### src/rtl/fifo_flush_sched.sv
// Round-robin scheduler sharing one flush-read FIFO among NUM_REQ requesters.
// Define FLUSH_EMPTY_BYPASS_EN to skip the flush and return 32'hCCCC_CCCC when the FIFO is empty at grant.
module fifo_flush_sched #(
    parameter int NUM_REQ     = 4,
    parameter int CAPTURE_DLY = 2,
    parameter int GAP_CYC     = 1
) (
    input  logic               clk,
    input  logic               reset,
    input  logic [NUM_REQ-1:0] req_i,
    input  logic [NUM_REQ-1:0] resp_ready_i,
    output logic [NUM_REQ-1:0] resp_valid_o,
    output logic [31:0]        resp_data_o,
    output logic [NUM_REQ-1:0] grant_o,
    output logic               busy_o,
    output logic               fifo_flush_o,
    input  logic [31:0]        fifo_rd_data_i,
    input  logic               fifo_empty_i,
    output logic [15:0]        flush_cnt_o
);
    localparam int IW = (NUM_REQ > 1) ? $clog2(NUM_REQ) : 1;
    localparam int CW = 16;
    localparam logic [NUM_REQ-1:0] ONE = {{(NUM_REQ-1){1'b0}}, 1'b1};

    typedef enum logic [1:0] {IDLE, FLUSH, RESP, GAP} state_t;

    state_t             state, state_nxt;
    logic [IW-1:0]      rr_ptr, rr_ptr_nxt;
    logic [IW-1:0]      own_idx, own_idx_nxt;
    logic [NUM_REQ-1:0] grant_nxt;
    logic [31:0]        data_nxt;
    logic [CW-1:0]      cnt, cnt_nxt;
    logic [15:0]        flush_cnt_nxt;
    logic               pick_found;
    logic [IW-1:0]      pick_idx;
    logic [IW-1:0]      cand;

`ifndef FLUSH_EMPTY_BYPASS_EN
    logic unused_empty;
    assign unused_empty = fifo_empty_i;
`endif

    // First requester at or above the RR pointer, wrapping around.
    always_comb begin
        pick_found = 1'b0;
        pick_idx   = '0;
        cand       = '0;
        for (int i = 0; i < NUM_REQ; i++) begin
            cand = IW'((int'(rr_ptr) + i) % NUM_REQ);
            if (!pick_found && req_i[cand]) begin
                pick_found = 1'b1;
                pick_idx   = cand;
            end
        end
    end

    assign busy_o = (state != IDLE);

    always_comb begin
        state_nxt     = state;
        rr_ptr_nxt    = rr_ptr;
        own_idx_nxt   = own_idx;
        grant_nxt     = grant_o;
        data_nxt      = resp_data_o;
        cnt_nxt       = cnt;
        flush_cnt_nxt = flush_cnt_o;
        fifo_flush_o  = 1'b0;
        resp_valid_o  = '0;
        case (state)
            IDLE: begin
                if (pick_found) begin
                    grant_nxt   = ONE << pick_idx;
                    own_idx_nxt = pick_idx;
                    cnt_nxt     = '0;
`ifdef FLUSH_EMPTY_BYPASS_EN
                    if (fifo_empty_i) begin
                        data_nxt  = 32'hCCCC_CCCC;
                        state_nxt = RESP;
                    end else begin
                        state_nxt = FLUSH;
                    end
`else
                    state_nxt = FLUSH;
`endif
                end
            end
            FLUSH: begin
                fifo_flush_o = 1'b1;
                cnt_nxt      = cnt + 1'b1;
                if (cnt == CW'(CAPTURE_DLY)) begin
                    data_nxt  = fifo_rd_data_i;
                    state_nxt = RESP;
                end
            end
            RESP: begin
                resp_valid_o = grant_o;
                if (|(resp_ready_i & grant_o)) begin
                    if (flush_cnt_o != 16'hFFFF)
                        flush_cnt_nxt = flush_cnt_o + 1'b1;
                    rr_ptr_nxt = (own_idx == IW'(NUM_REQ-1)) ? '0 : own_idx + 1'b1;
                    grant_nxt  = '0;
                    cnt_nxt    = '0;
                    state_nxt  = GAP;
                end
            end
            GAP: begin
                // Flush must stay low long enough for the FIFO to re-arm.
                if (cnt == CW'(GAP_CYC-1))
                    state_nxt = IDLE;
                else
                    cnt_nxt = cnt + 1'b1;
            end
            default: state_nxt = IDLE;
        endcase
    end

    always_ff @(posedge clk or negedge reset) begin
        if (!reset) begin
            state       <= IDLE;
            rr_ptr      <= '0;
            own_idx     <= '0;
            grant_o     <= '0;
            resp_data_o <= '0;
            cnt         <= '0;
            flush_cnt_o <= '0;
        end else begin
            state       <= state_nxt;
            rr_ptr      <= rr_ptr_nxt;
            own_idx     <= own_idx_nxt;
            grant_o     <= grant_nxt;
            resp_data_o <= data_nxt;
            cnt         <= cnt_nxt;
            flush_cnt_o <= flush_cnt_nxt;
        end
    end
endmodule

### config.mk
export PLATFORM = ihp-sg13g2
export DESIGN_NAME = fifo_flush_sched
export DESIGN_NICKNAME = d
export VERILOG_FILES = /design/src/rtl/fifo_flush_sched.sv
export SDC_FILE = /design/constraint.sdc
export NUM_CORES = 1
export LEC_CHECK = 0
export ABC_CLOCK_PERIOD_IN_PS = 3300
export BUFFER_PORTS_ARGS = -buffer_cell sg13g2_buf_2
export CAP_MARGIN = 5
export CORE_MARGIN = 24
export CORE_UTILIZATION = 45
export CTS_CLUSTER_DIAMETER = 60
export CTS_CLUSTER_SIZE = 8
export DETAILED_ROUTE_END_ITERATION = 6
export GPL_TIMING_DRIVEN = 0
export PLACE_DENSITY_LB_ADDON = 0.25
export SLEW_MARGIN = 20
export SYNTH_ARGS = -nofsm -noshare
export SYNTH_HDL_FRONTEND = slang
export SYNTH_SLANG_ARGS = --single-unit
### constraint.sdc
create_clock -name clk -period 3.3 [get_ports clk]
set_clock_uncertainty 0.05 [all_clocks]
set_input_delay 0.165 -clock clk [delete_from_list [all_inputs] [get_ports clk]]
set_output_delay 0.165 -clock clk [all_outputs]
set_load 0.05 [all_outputs]
Word level (Yosys, flattened, before mapping)
Index checks and enable logic that the tools add are counted.
Widths: inputs -> output; s select.
Word-level totals
  word-level logic and storage cells: 79
  output and inout bits: 58
  register bits after elaboration: 74
Cells by class
  bitwise logic cells: 1
  $lt $le $gt $ge: 4
  reductions and logical operators: 18
  add/sub/neg operators: 6
  equality and inequality tests: 11
  muxes and demuxes: 31
  shift operators: 1
Operators by type and width (count)
  $pmux 16 s4: 1
  $mux 16: 3
  $add 16x1->16 const B: 2
  $mux 2: 9
  $eq 16x2->1 const B: 1
  $logic_not 16->1: 1
  $ne 16x16->1 const B: 1
  $lt 2x3->1 const B: 4
  $mux 4: 3
  $ne 2x2->1 const B: 5
  $mux 1: 9
  $reduce_and 3->1: 3
  $bmux 1 s2: 4
  $pmux 2 s4: 1
  $pmux 4 s2: 1
  $eq 2x2->1 const B: 3
  $reduce_and 2->1: 3
  $add 2x1->2 const B: 2
  $add 2x2->2 const B: 2
  $and 4x4->4: 1
  $reduce_and 4->1: 1
  $reduce_bool 2->1: 2
  $reduce_or 4->1: 1
  $shl 1x2->4 const A: 1
  other kinds (4): 8

Logic depth before layout (Yosys ltp)
Gate-level depths: netlist of the first run.
  depth after elaboration: 15
  gate-level depth with buffers: 8

Worst setup path after synthesis of the first run
No wires, ideal clock.
  path type: flip-flop to flip-flop
  from: reg flush_cnt_o[1]
  to: reg flush_cnt_o[11]
  required time: 3.120 ns
  setup slack: 1.789 ns
  setup time: 0.130 ns
  arrival time: 1.331 ns
  stages on the path, launching flop included: 7
  cells stage by stage: dfrbpq_1 -> and4_1 -> buf_1 -> nand3_1 -> nor4_1 -> nand4_1 -> xnor2_1
Between the ends
  longest elaborated chain between the ends: 2
  elaborated cells on any way between the ends: 3
Ends and longest elaborated chain
  start: declaration: line 19  | output logic [15:0] flush_cnt_o
  start signal: assignment: line 133  | flush_cnt_o <= flush_cnt_nxt;
  parallel branches: the longest is 2 deep, another holds $add 16x1->16
Parallel ways; which one is timed is not known.
A chain may end at the register's enable or synchronous reset.

Worst setup path after layout of the first run
  from: reg cnt[4]
  to: reg resp_data_o[3]
Between the ends
  longest elaborated chain between the ends: 2
Ends and longest elaborated chain
  start: declaration: line 32  | logic [CW-1:0] cnt, cnt_nxt;
  start signal: assignment: line 132  | cnt <= cnt_nxt;
  $eq 16x2->1: line 90  | if (cnt == CW'(CAPTURE_DLY)) begin
  $reduce_and 2->1 (no source line)
  end signal: assignment: line 131  | resp_data_o <= data_nxt;
  end: declaration: line 13  | output logic [31:0] resp_data_o,
Every way passes these cells.

==> results.toml, run 1 <==
[drt]
ant_nets = 0
drt-pass1-iter-count = 4
drt_wl_total_um = 13620
metal3_length_um = 6196
drt-initial-drc-count = 103
routedWlPerCell_um = 29.29
vias = 2754
drc = 0
wl_metal2_um = 7293
wl_metal4_um = 131
via_per_inst = 5.923

[power_and_ir_drop]
pwr-share-clk_pct = 17.1
switching_share_pct = 31.61
powerDensity_nw_per_um2 = 437.3
power_frac_comb_pct = 33.4
peakVddDrop_uv = 4409
sequentialPowerShare_pct = 49.5
cellLeakagePower_uw = 0.3805
intPower_uw = 2428
totalPowerFinal_uw = 3551
power_switching_uw = 1123

[sta]
fin_crit_sh_pct = 59.17
slew_headroom_pct = 81.38
hold_violations = 0
rsz0062_at_grt = "false"
drv_fanout = 1
setup_viol = 0
setup_tns_ns = 0
worstMarginPinSlew_ns = 0.4668
fmaxAchievable_ghz = 0.5121
drv_slew = 0
min_period_ns = 1.953
whs_ns = 0.1085
fin_ws_ns = 1.347

[clock_tree]
cts_made_buffers = 17
root_buffer = "buf_4"
postCtsSetupRepairBufs = 0
clock_latency_ns = 0.33
cts_max_level = 4
path_clk_slew_ns = 0.03
cts_tree = "done"
clock_path_buffers = 2
clkSinkCount = 74

[flow_run]
cap_violations = 0

[final_layout]
antenna-diode-count = 0
area_growth_pct = 32.32
final_nets = 504
drive_above_1_share_pct = 27.10
fin_util_pct = 61.39

[global_route]
grt_first_pass_wirelength_um = 20790
grt_max_degree = 17
grt_pass1_vias = 2875
gr-total-overflow = 0
track_usage_pct = 6.894
antenna_found_initial = 0

[logic_synthesis]
synthCells = 292
synth_area_um2 = 6136
synth_commonest_cells = "74 x dfrbpq_1, 35 x mux2_1, 23 x nand2_1"
synth.avg_cell_area_um2 = 21.01
yosys.cell_types.count = 29
ys.flop_type = "dfrbpq_1"
yosysSeqAreaShare_pct = 59.08
synth_most_common_cell = "dfrbpq_1"
synth_top_cell_area_share_pct = 59.08
synth_warnings = 1
ys_ff_latch = 74
synth.net_count = 335
yosys.area.top_type = "dfrbpq_1"
ys_top_cells_by_area = "dfrbpq_1 59%, mux2_1 10%, xor2_1 3.8%"

[critical_path]
path_class = "register to register"
endpoint_kind = "register"
crit_required_ns = 3.46
crit_arrival_ns = 2.11
crit_fanout = 8
worstSetupStartpoint = "cnt[4]$_DFFE_PN0P_"
r2r_start = "cnt[4]$_DFFE_PN0P_"
cp-start-kind = "register"

[placement]
port_buffers = 99
pre_cts_ws_ns = 1.347
place_hpwl_um = 9803
place.gp.congestion = 0.5485

[die]
rows = 30
start_util_pct = 46.39
core_um2 = 13230
io-pin-count = 101
die_y_um = 164.8
die_w_um = 164.8
n_tap_cell = 0
dieArea_um2 = 27150

[status]
status = "finished, violations left"
violations = "max-fanout violations"

[min_path]
worstHoldStart = "req_i[1]"
min_path_type = "input port to register"
[sequential cells by signal (all words and copies together) (netlist names)]
register,cells
resp_data_o,32
cnt,16
flush_cnt_o,16
grant_o,4
own_idx,2
rr_ptr,2
state,2
[metrics by stage]
step,cell area [µm²],cells
floorplan,6136,292
global placement,7034,391
detailed placement,7172,410
CTS,8119,465
global route,8119,465
finish,8119,465
[cell type report]
cell class / count / area [µm²]
clock inverter: 6 / 32.66
inverter: 11 / 59.88
timing repair buffer: 150 / 1559
buffer: 9 / 121.6
clock buffer: 17 / 391.9
fill: 650 / 5108
multi-input combinational: 198 / 2330
sequential: 74 / 3625
[kinds of logic (layout without fill, tap and decap cells)]
group / after synthesis / count (layout) / share of synthesized area (%)
AND/OR/NAND/NOR: 105 / 105 / 16.12
multiplexers: 37 / 37 / 11.00
flip-flops: 74 / 74 / 59.08
XOR/XNOR: 25 / 25 / 5.914
AO/OA/AOI/OAI: 31 / 31 / 4.936
buffers and inverters: 20 / 193 / 2.957
[cell usage in the layout (no fill, tap or decap), types with 2 or more instances in the layout]
master / netlist / routed
buf_1: 5 / 24
nor3_1: 4 / 4
xnor2_1: 9 / 9
mux2_1: 35 / 35
dfrbpq_1: 74 / 74
nor2b_1: 3 / 3
nand3_1: 12 / 12
nand2_1: 23 / 23
buf_2: 0 / 99
nor2_1: 21 / 21
or2_1: 3 / 3
buf_4: 1 / 2
dlygate4sd3_1: 0 / 32
nand2b_1: 3 / 3
xor2_1: 16 / 16
inv_1: 11 / 17
a221oi_1: 2 / 2
and2_1: 8 / 8
mux2_2: 2 / 2
nand4_1: 13 / 13
a22oi_1: 4 / 4
o21ai_1: 15 / 15
and3_1: 2 / 2
nor4_1: 3 / 3
and4_1: 4 / 4
buf_8: 3 / 19
nor4_2: 4 / 4
a21oi_1: 9 / 9
[worst paths after layout]
kind                                                     to  slack (ns)  cells past startpoint
max in group asynchronous       resp_data_o[23]$_DFFE_PN0P_        2.51                      4
worst max register to register   resp_data_o[3]$_DFFE_PN0P_        1.35                      6
worst min-delay path                 own_idx[1]$_DFFE_PN0P_        0.11                      3
worst min register to register   flush_cnt_o[7]$_DFFE_PN0P_        0.26                      1
worst max-delay path             resp_data_o[3]$_DFFE_PN0P_        1.35                      6
min in group asynchronous             rr_ptr[1]$_DFFE_PN0P_        0.16                      2
[worst max-delay path, cell delays in order (launching register included)]
cell	delay [ns]
dfrbpq_1	0.22
nor4_2	0.16
nand4_1	0.32
nor4_2	0.46
buf_8	0.19
buf_1	0.22
mux2_1	0.22
[per-layer routing]
layer / GRT usage (%) / part of all wire (%)
Metal2: 17.31 / 54
Metal3: 10.97 / 45
Metal4: 0 / 0.96
Metal5: 0 / 0
[power by group through the flow]
stage | clock, µW | sequential, µW | combinational (µW)
after floorplan | 0 | 2120 | 431
after global placement | 0 | 1750 | 1140
after detailed placement | 0 | 1760 | 1160
after CTS | 618 | 1750 | 1190
after global routing | 655 | 1780 | 1260
final | 608 | 1760 | 1190
[what timing repair did]
item,CTS,global route
setup endpoints to repair,0,0
hold buffers,32,0
hold endpoints to repair,32,0
gates resized for setup,0,0
Note: power is estimated with default switching activity, not from simulation.
==> run 2: changes to the inputs <==
Settings changed: ABC_CLOCK_PERIOD_IN_PS 3300 to 1700.
Clock period 3.3 ns to 1.7 ns, I/O delays scaled along.
==> results.toml, run 2 (synthesized netlist as in run 1, its figures left out) <==
[status]
status = "finished, violations left"
violations = "max-fanout violations"

[power_and_ir_drop]
pwr-share-clk_pct = 17.0
intPower_uw = 4740
peakVddDrop_uv = 8564
power_frac_comb_pct = 33.8
cellLeakagePower_uw = 0.3781
powerDensity_nw_per_um2 = 848.7
totalPowerFinal_uw = 6928
power_switching_uw = 2188
switching_share_pct = 31.58
sequentialPowerShare_pct = 49.2

[die]
start_util_pct = 46.39
n_tap_cell = 0
die_w_um = 164.8
io-pin-count = 101
core_um2 = 13230
rows = 30
dieArea_um2 = 27150
die_y_um = 164.8

[global_route]
grt_pass1_vias = 2891
grt_first_pass_wirelength_um = 20890
grt_max_degree = 17
track_usage_pct = 6.924
antenna_found_initial = 0
gr-total-overflow = 0

[clock_tree]
clkSinkCount = 74
cts_tree = "done"
cts_made_buffers = 17
root_buffer = "buf_4"
cts_max_level = 4
path_clk_slew_ns = 0.04
clock_path_buffers = 2
clock_latency_ns = 0.33

[flow_run]
cap_violations = 0

[sta]
fmaxAchievable_ghz = 0.6318
fin_ws_ns = 0.1172
slew_headroom_pct = 87.04
worstMarginPinSlew_ns = 0.3249
fin_crit_sh_pct = 93.11
hold_violations = 0
rsz0062_at_grt = "false"
min_period_ns = 1.583
drv_slew = 0
setup_viol = 0
drv_fanout = 1

[critical_path]
path_class = "register to register"
endpoint_kind = "register"
worst_path_max_delay_cell = "dfrbpq_1"
worstSetupStartpoint = "cnt[10]$_DFFE_PN0P_"
cp-start-kind = "register"
crit_chain = "nor4_2, nand4_1, buf_2, nor4_2, buf_8, buf_8, buf_1, mux2_1"
cpPeakStageDelay_ns = 0.23
path_buf_inv = 4
crit_fanout = 8
crit_required_ns = 1.86
crit_arrival_ns = 1.74
r2r_start = "cnt[10]$_DFFE_PN0P_"
critical_path.top_delay_family = "buffers and inverters"

[drt]
drt_wl_total_um = 13660
vias = 2758
drt-pass1-iter-count = 4
via_per_inst = 5.893
ant_nets = 0
drc = 0
routedWlPerCell_um = 29.19
drt-initial-drc-count = 84

[final_layout]
area_growth_pct = 33.03
largestRegisters = "resp_data_o x32, cnt x16, flush_cnt_o x16"
final_common_cell = "buf_2"
antenna-diode-count = 0
layout_common_cells = "102 x buf_2, 74 x dfrbpq_1, 35 x mux2_1"
fin_util_pct = 61.71
drive_above_1_share_pct = 27.78
top_register = "resp_data_o"
largest_reg_flops = 32
final_nets = 507
fill_cells = 650

[placement]
place_hpwl_um = 9803
port_buffers = 99
place.gp.congestion = 0.5485
pre_cts_ws_ns = -0.2534

[min_path]
worstHoldStart = "req_i[1]"
min_path_type = "input port to register"
## run 2: cell types whose count changed in the layout (fill, tap and decap cells not counted), sizes merged
cell	delta
buf	+3
## run 2: timing repair
action | 4_1_cts | 5_1_grt
hold buffers | 32 | 0
pin swaps | 2 | 1
endpoints found under the setup margin | 24 | 6
gates cloned | 0 | 0
setup buffers | 3 | 0
endpoints found under the hold margin | 32 | 0
resized for setup | 0 | 2
## run 2: per-layer routing
layer	vias to the layer above	GRT usage, %	routed length (µm)
Metal1	1434	-	-
Metal2	1277	17.46	7291
Metal3	47	10.96	6194
Metal4	0	0	173
Metal5	-	0	0
## run 2: final timing paths
| check | endpoint | slack [ns] | cells past startpoint |
|---|---|---|---|
| worst min register to register | flush_cnt_o[7]$_DFFE_PN0P_ | 0.26 | 1 |
| worst max-delay path | resp_data_o[21]$_DFFE_PN0P_ | 0.12 | 8 |
| min in group asynchronous | rr_ptr[1]$_DFFE_PN0P_ | 0.08 | 2 |
| max in group asynchronous | resp_data_o[19]$_DFFE_PN0P_ | 0.99 | 4 |
| worst max register to register | resp_data_o[21]$_DFFE_PN0P_ | 0.12 | 8 |
| worst min-delay path | own_idx[1]$_DFFE_PN0P_ | 0.03 | 3 |
## run 2: final cells by class
| cell class | count | area [µm²] | area share, % |
|---|---|---|---|
| multi-input cells | 198 | 2330 | 28.54 |
| clock buffers | 17 | 391.9 | 4.801 |
| clock inverters | 6 | 32.66 | 0.4001 |
| inverters | 11 | 59.88 | 0.7335 |
| repair buffers | 153 | 1602 | 19.63 |
| plain buffers | 9 | 121.6 | 1.489 |
| flip-flops and latches | 74 | 3625 | 44.41 |
## run 2: stage by stage
| step | cell area (µm²) | cells | hold WS [ns] | setup TNS, ns |
|---|---|---|---|---|
| 6_report | 8163 | 468 | 0.02909 | 0 |
| 3_5_place_dp | 7172 | 410 | 0.2245 | -5.711 |
| 2_1_floorplan | 6136 | 292 | 0.1320 | 0 |
| 3_3_place_gp | 7034 | 391 | 0.2238 | 0 |
| 4_1_cts | 8159 | 468 | 0.01501 | 0 |
| 5_1_grt | 8163 | 468 | 0.02703 | 0 |
## run 2: power by group through the flow
| stage | Sequential [µW] | Clock, µW | Combinational, µW |
|---|---|---|---|
| CTS | 3400 | 1200 | 2340 |
| floorplan | 4110 | 0 | 836 |
| global route | 3460 | 1270 | 2490 |
| global placement | 3400 | 0 | 2200 |
| detailed placement | 3420 | 0 | 2250 |
| finish | 3410 | 1180 | 2340 |
## run 2: worst min-delay path: cells and delay by family
family,cells,cell delay (ns)
AO/OA/AOI/OAI,1,0.11
buffers and inverters,1,0.06
multiplexers,1,0.11
==> run 3: changes to the inputs <==
Settings changed: BUFFER_PORTS_ARGS -buffer_cell sg13g2_buf_2 to default, DONT_BUFFER_PORTS from default to 1.
==> results.toml, run 3 (synthesized netlist as in run 1, its figures left out) <==
[min_path]
hold_path_end = "grant_o[0]$_DFFE_PN0P_"
holdPathStages = 3
worstHoldStart = "req_i[0]"
min_path_type = "input port to register"

[sta]
fmaxAchievable_ghz = 0.6255
drv_fanout = 2
fin_ws_ns = 0.1012
min_period_ns = 1.599
drv_slew = 0
setup_tns_ns = 0
rsz0062_at_grt = "true"
worstMarginPinSlew_ns = 0.4663
setup_viol = 0
fin_crit_sh_pct = 94.05
slew_headroom_pct = 81.40
hold_violations = 0

[die]
die_y_um = 164.8
n_tap_cell = 0
io-pin-count = 101
dieArea_um2 = 27150
rows = 30
die_w_um = 164.8
start_util_pct = 46.39
core_um2 = 13230

[drt]
drc = 0
drt-initial-drc-count = 87
via_per_inst = 6.633
drt-pass1-iter-count = 4
vias = 2421
ant_nets = 0
metal3_length_um = 6002
drt_wl_total_um = 12710
routedWlPerCell_um = 34.83
wl_metal4_um = 107
wl_metal2_um = 6604

[global_route]
track_usage_pct = 6.403
grt_pass1_vias = 2571
grt_max_degree = 75
gr-total-overflow = 0
grt_first_pass_wirelength_um = 18940
antenna_found_initial = 0

[status]
status = "finished, violations left"
violations = "max-fanout violations"

[critical_path]
r2r_start = "grant_o[0]$_DFFE_PN0P_"
path_class = "register to register"
r2r_setup_slack_ns = 0.10
cp-start-kind = "register"
endpoint_kind = "register"
crit_fanout = 8
cpPeakStageDelay_ns = 0.37
ff2ff_path_depth = 6
worst_path_max_delay_cell = "dfrbpq_1"
rr_endpoint = "flush_cnt_o[11]$_DFFE_PN0P_"
crit_chain = "a22oi_1, a21o_1, buf_1, nor4_2, nand4_1, xnor2_1"
crit_required_ns = 1.86
crit_arrival_ns = 1.75

[final_layout]
drive_above_1_share_pct = 10.68
area_growth_pct = 20.22
final_nets = 404
multi_input_area_um2 = 2359
final_common_cell = "dfrbpq_1"
register_area_um2 = 3632
antenna-diode-count = 0
largestRegisters = "resp_data_o x32, cnt x16, flush_cnt_o x16"
largest_reg_flops = 32
layout_common_cells = "70 x dfrbpq_1, 39 x dlygate4sd3_1, 35 x mux2_1"
top_register = "resp_data_o"
fill_cells = 666

[power_and_ir_drop]
peakVddDrop_uv = 16120
cellLeakagePower_uw = 0.4222
totalPowerFinal_uw = 6611
powerDensity_nw_per_um2 = 896.2

[clock_tree]
cts_tree = "done"
clock_path_buffers = 2
cts_max_level = 4
clkSinkCount = 74
path_clk_slew_ns = 0.03
clock_latency_ns = 0.33
root_buffer = "buf_4"
cts_made_buffers = 17

[placement]
port_buffers = 0
place_hpwl_um = 8618
pre_cts_ws_ns = -0.2303
place.gp.congestion = 0.5537

[flow_run]
cap_violations = 0
run 3: cell count changes in the layout (fill, tap and decap cells not counted), sizes merged:
cell	change
buf	-110
dlygate4sd3	+7
run 3: layout make-up:
class	instances	area share [%]
inverter	11	0.8362
sequential	74	49.24
buffer	9	1.648
multi-input combinational	198	31.97
clock buffer	17	5.312
timing repair buffer	50	10.55
clock inverter	6	0.4427
run 3: through the flow:
| stage | util [%] | instance area, µm² | instances | hold WS, ns |
|---|---|---|---|---|
| global placement | 46.39 | 6136 | 292 | 0.1647 |
| global route | 55.78 | 7377 | 365 | 0.02211 |
| detailed placement | 46.72 | 6180 | 298 | 0.1655 |
| floorplan | - | 6136 | 292 | 0.1320 |
| finish | 55.78 | 7377 | 365 | 0.03481 |
| CTS | 54.91 | 7263 | 361 | -0.1785 |
run 3: worst max-delay path by stage:
stage,cells past startpoint,start,slack [ns],end
after floorplan,6,flush_cnt_o[1]$_DFFE_PN0P_,0.19,flush_cnt_o[11]$_DFFE_PN0P_
after global placement,5,cnt[10]$_DFFE_PN0P_,0.04,resp_data_o[18]$_DFFE_PN0P_
after detailed placement,6,cnt[10]$_DFFE_PN0P_,-0.23,resp_data_o[15]$_DFFE_PN0P_
after CTS,6,flush_cnt_o[0]$_DFFE_PN0P_,0.004,flush_cnt_o[11]$_DFFE_PN0P_
after global routing,6,grant_o[0]$_DFFE_PN0P_,-0.004,flush_cnt_o[14]$_DFFE_PN0P_
final,6,grant_o[0]$_DFFE_PN0P_,0.10,flush_cnt_o[11]$_DFFE_PN0P_
run 3: power by group:
group          switching, µW  total, µW  internal (µW)
registers               1100       4250           3150
clock network            470       1190            719
logic                    540       1170            627
run 3: metal layers:
layer	part of all wire (%)	track usage, %	up-vias
Metal1	-	-	1237
Metal5	0	0	-
Metal3	47	10.65	25
Metal4	0.84	0	0
Metal2	52	15.49	1159
run 3: worst max-delay path: cells and delay by family (launching register included):
family,cells,cell delay (ns)
AO/OA/AOI/OAI,2,0.34
XOR/XNOR,1,0.12
buffers and inverters,1,0.18
flip-flops,1,0.37
AND/OR/NAND/NOR,2,0.41
run 3: what timing repair did:
action / in CTS / in global routing
pin swaps: 2 / 1
hold buffers: 38 / 2
setup buffers: 2 / 2
gates resized for setup: 1 / 8
setup endpoints to repair: 25 / 19
gates cloned: 0 / 0
hold endpoints to repair: 111 / 74
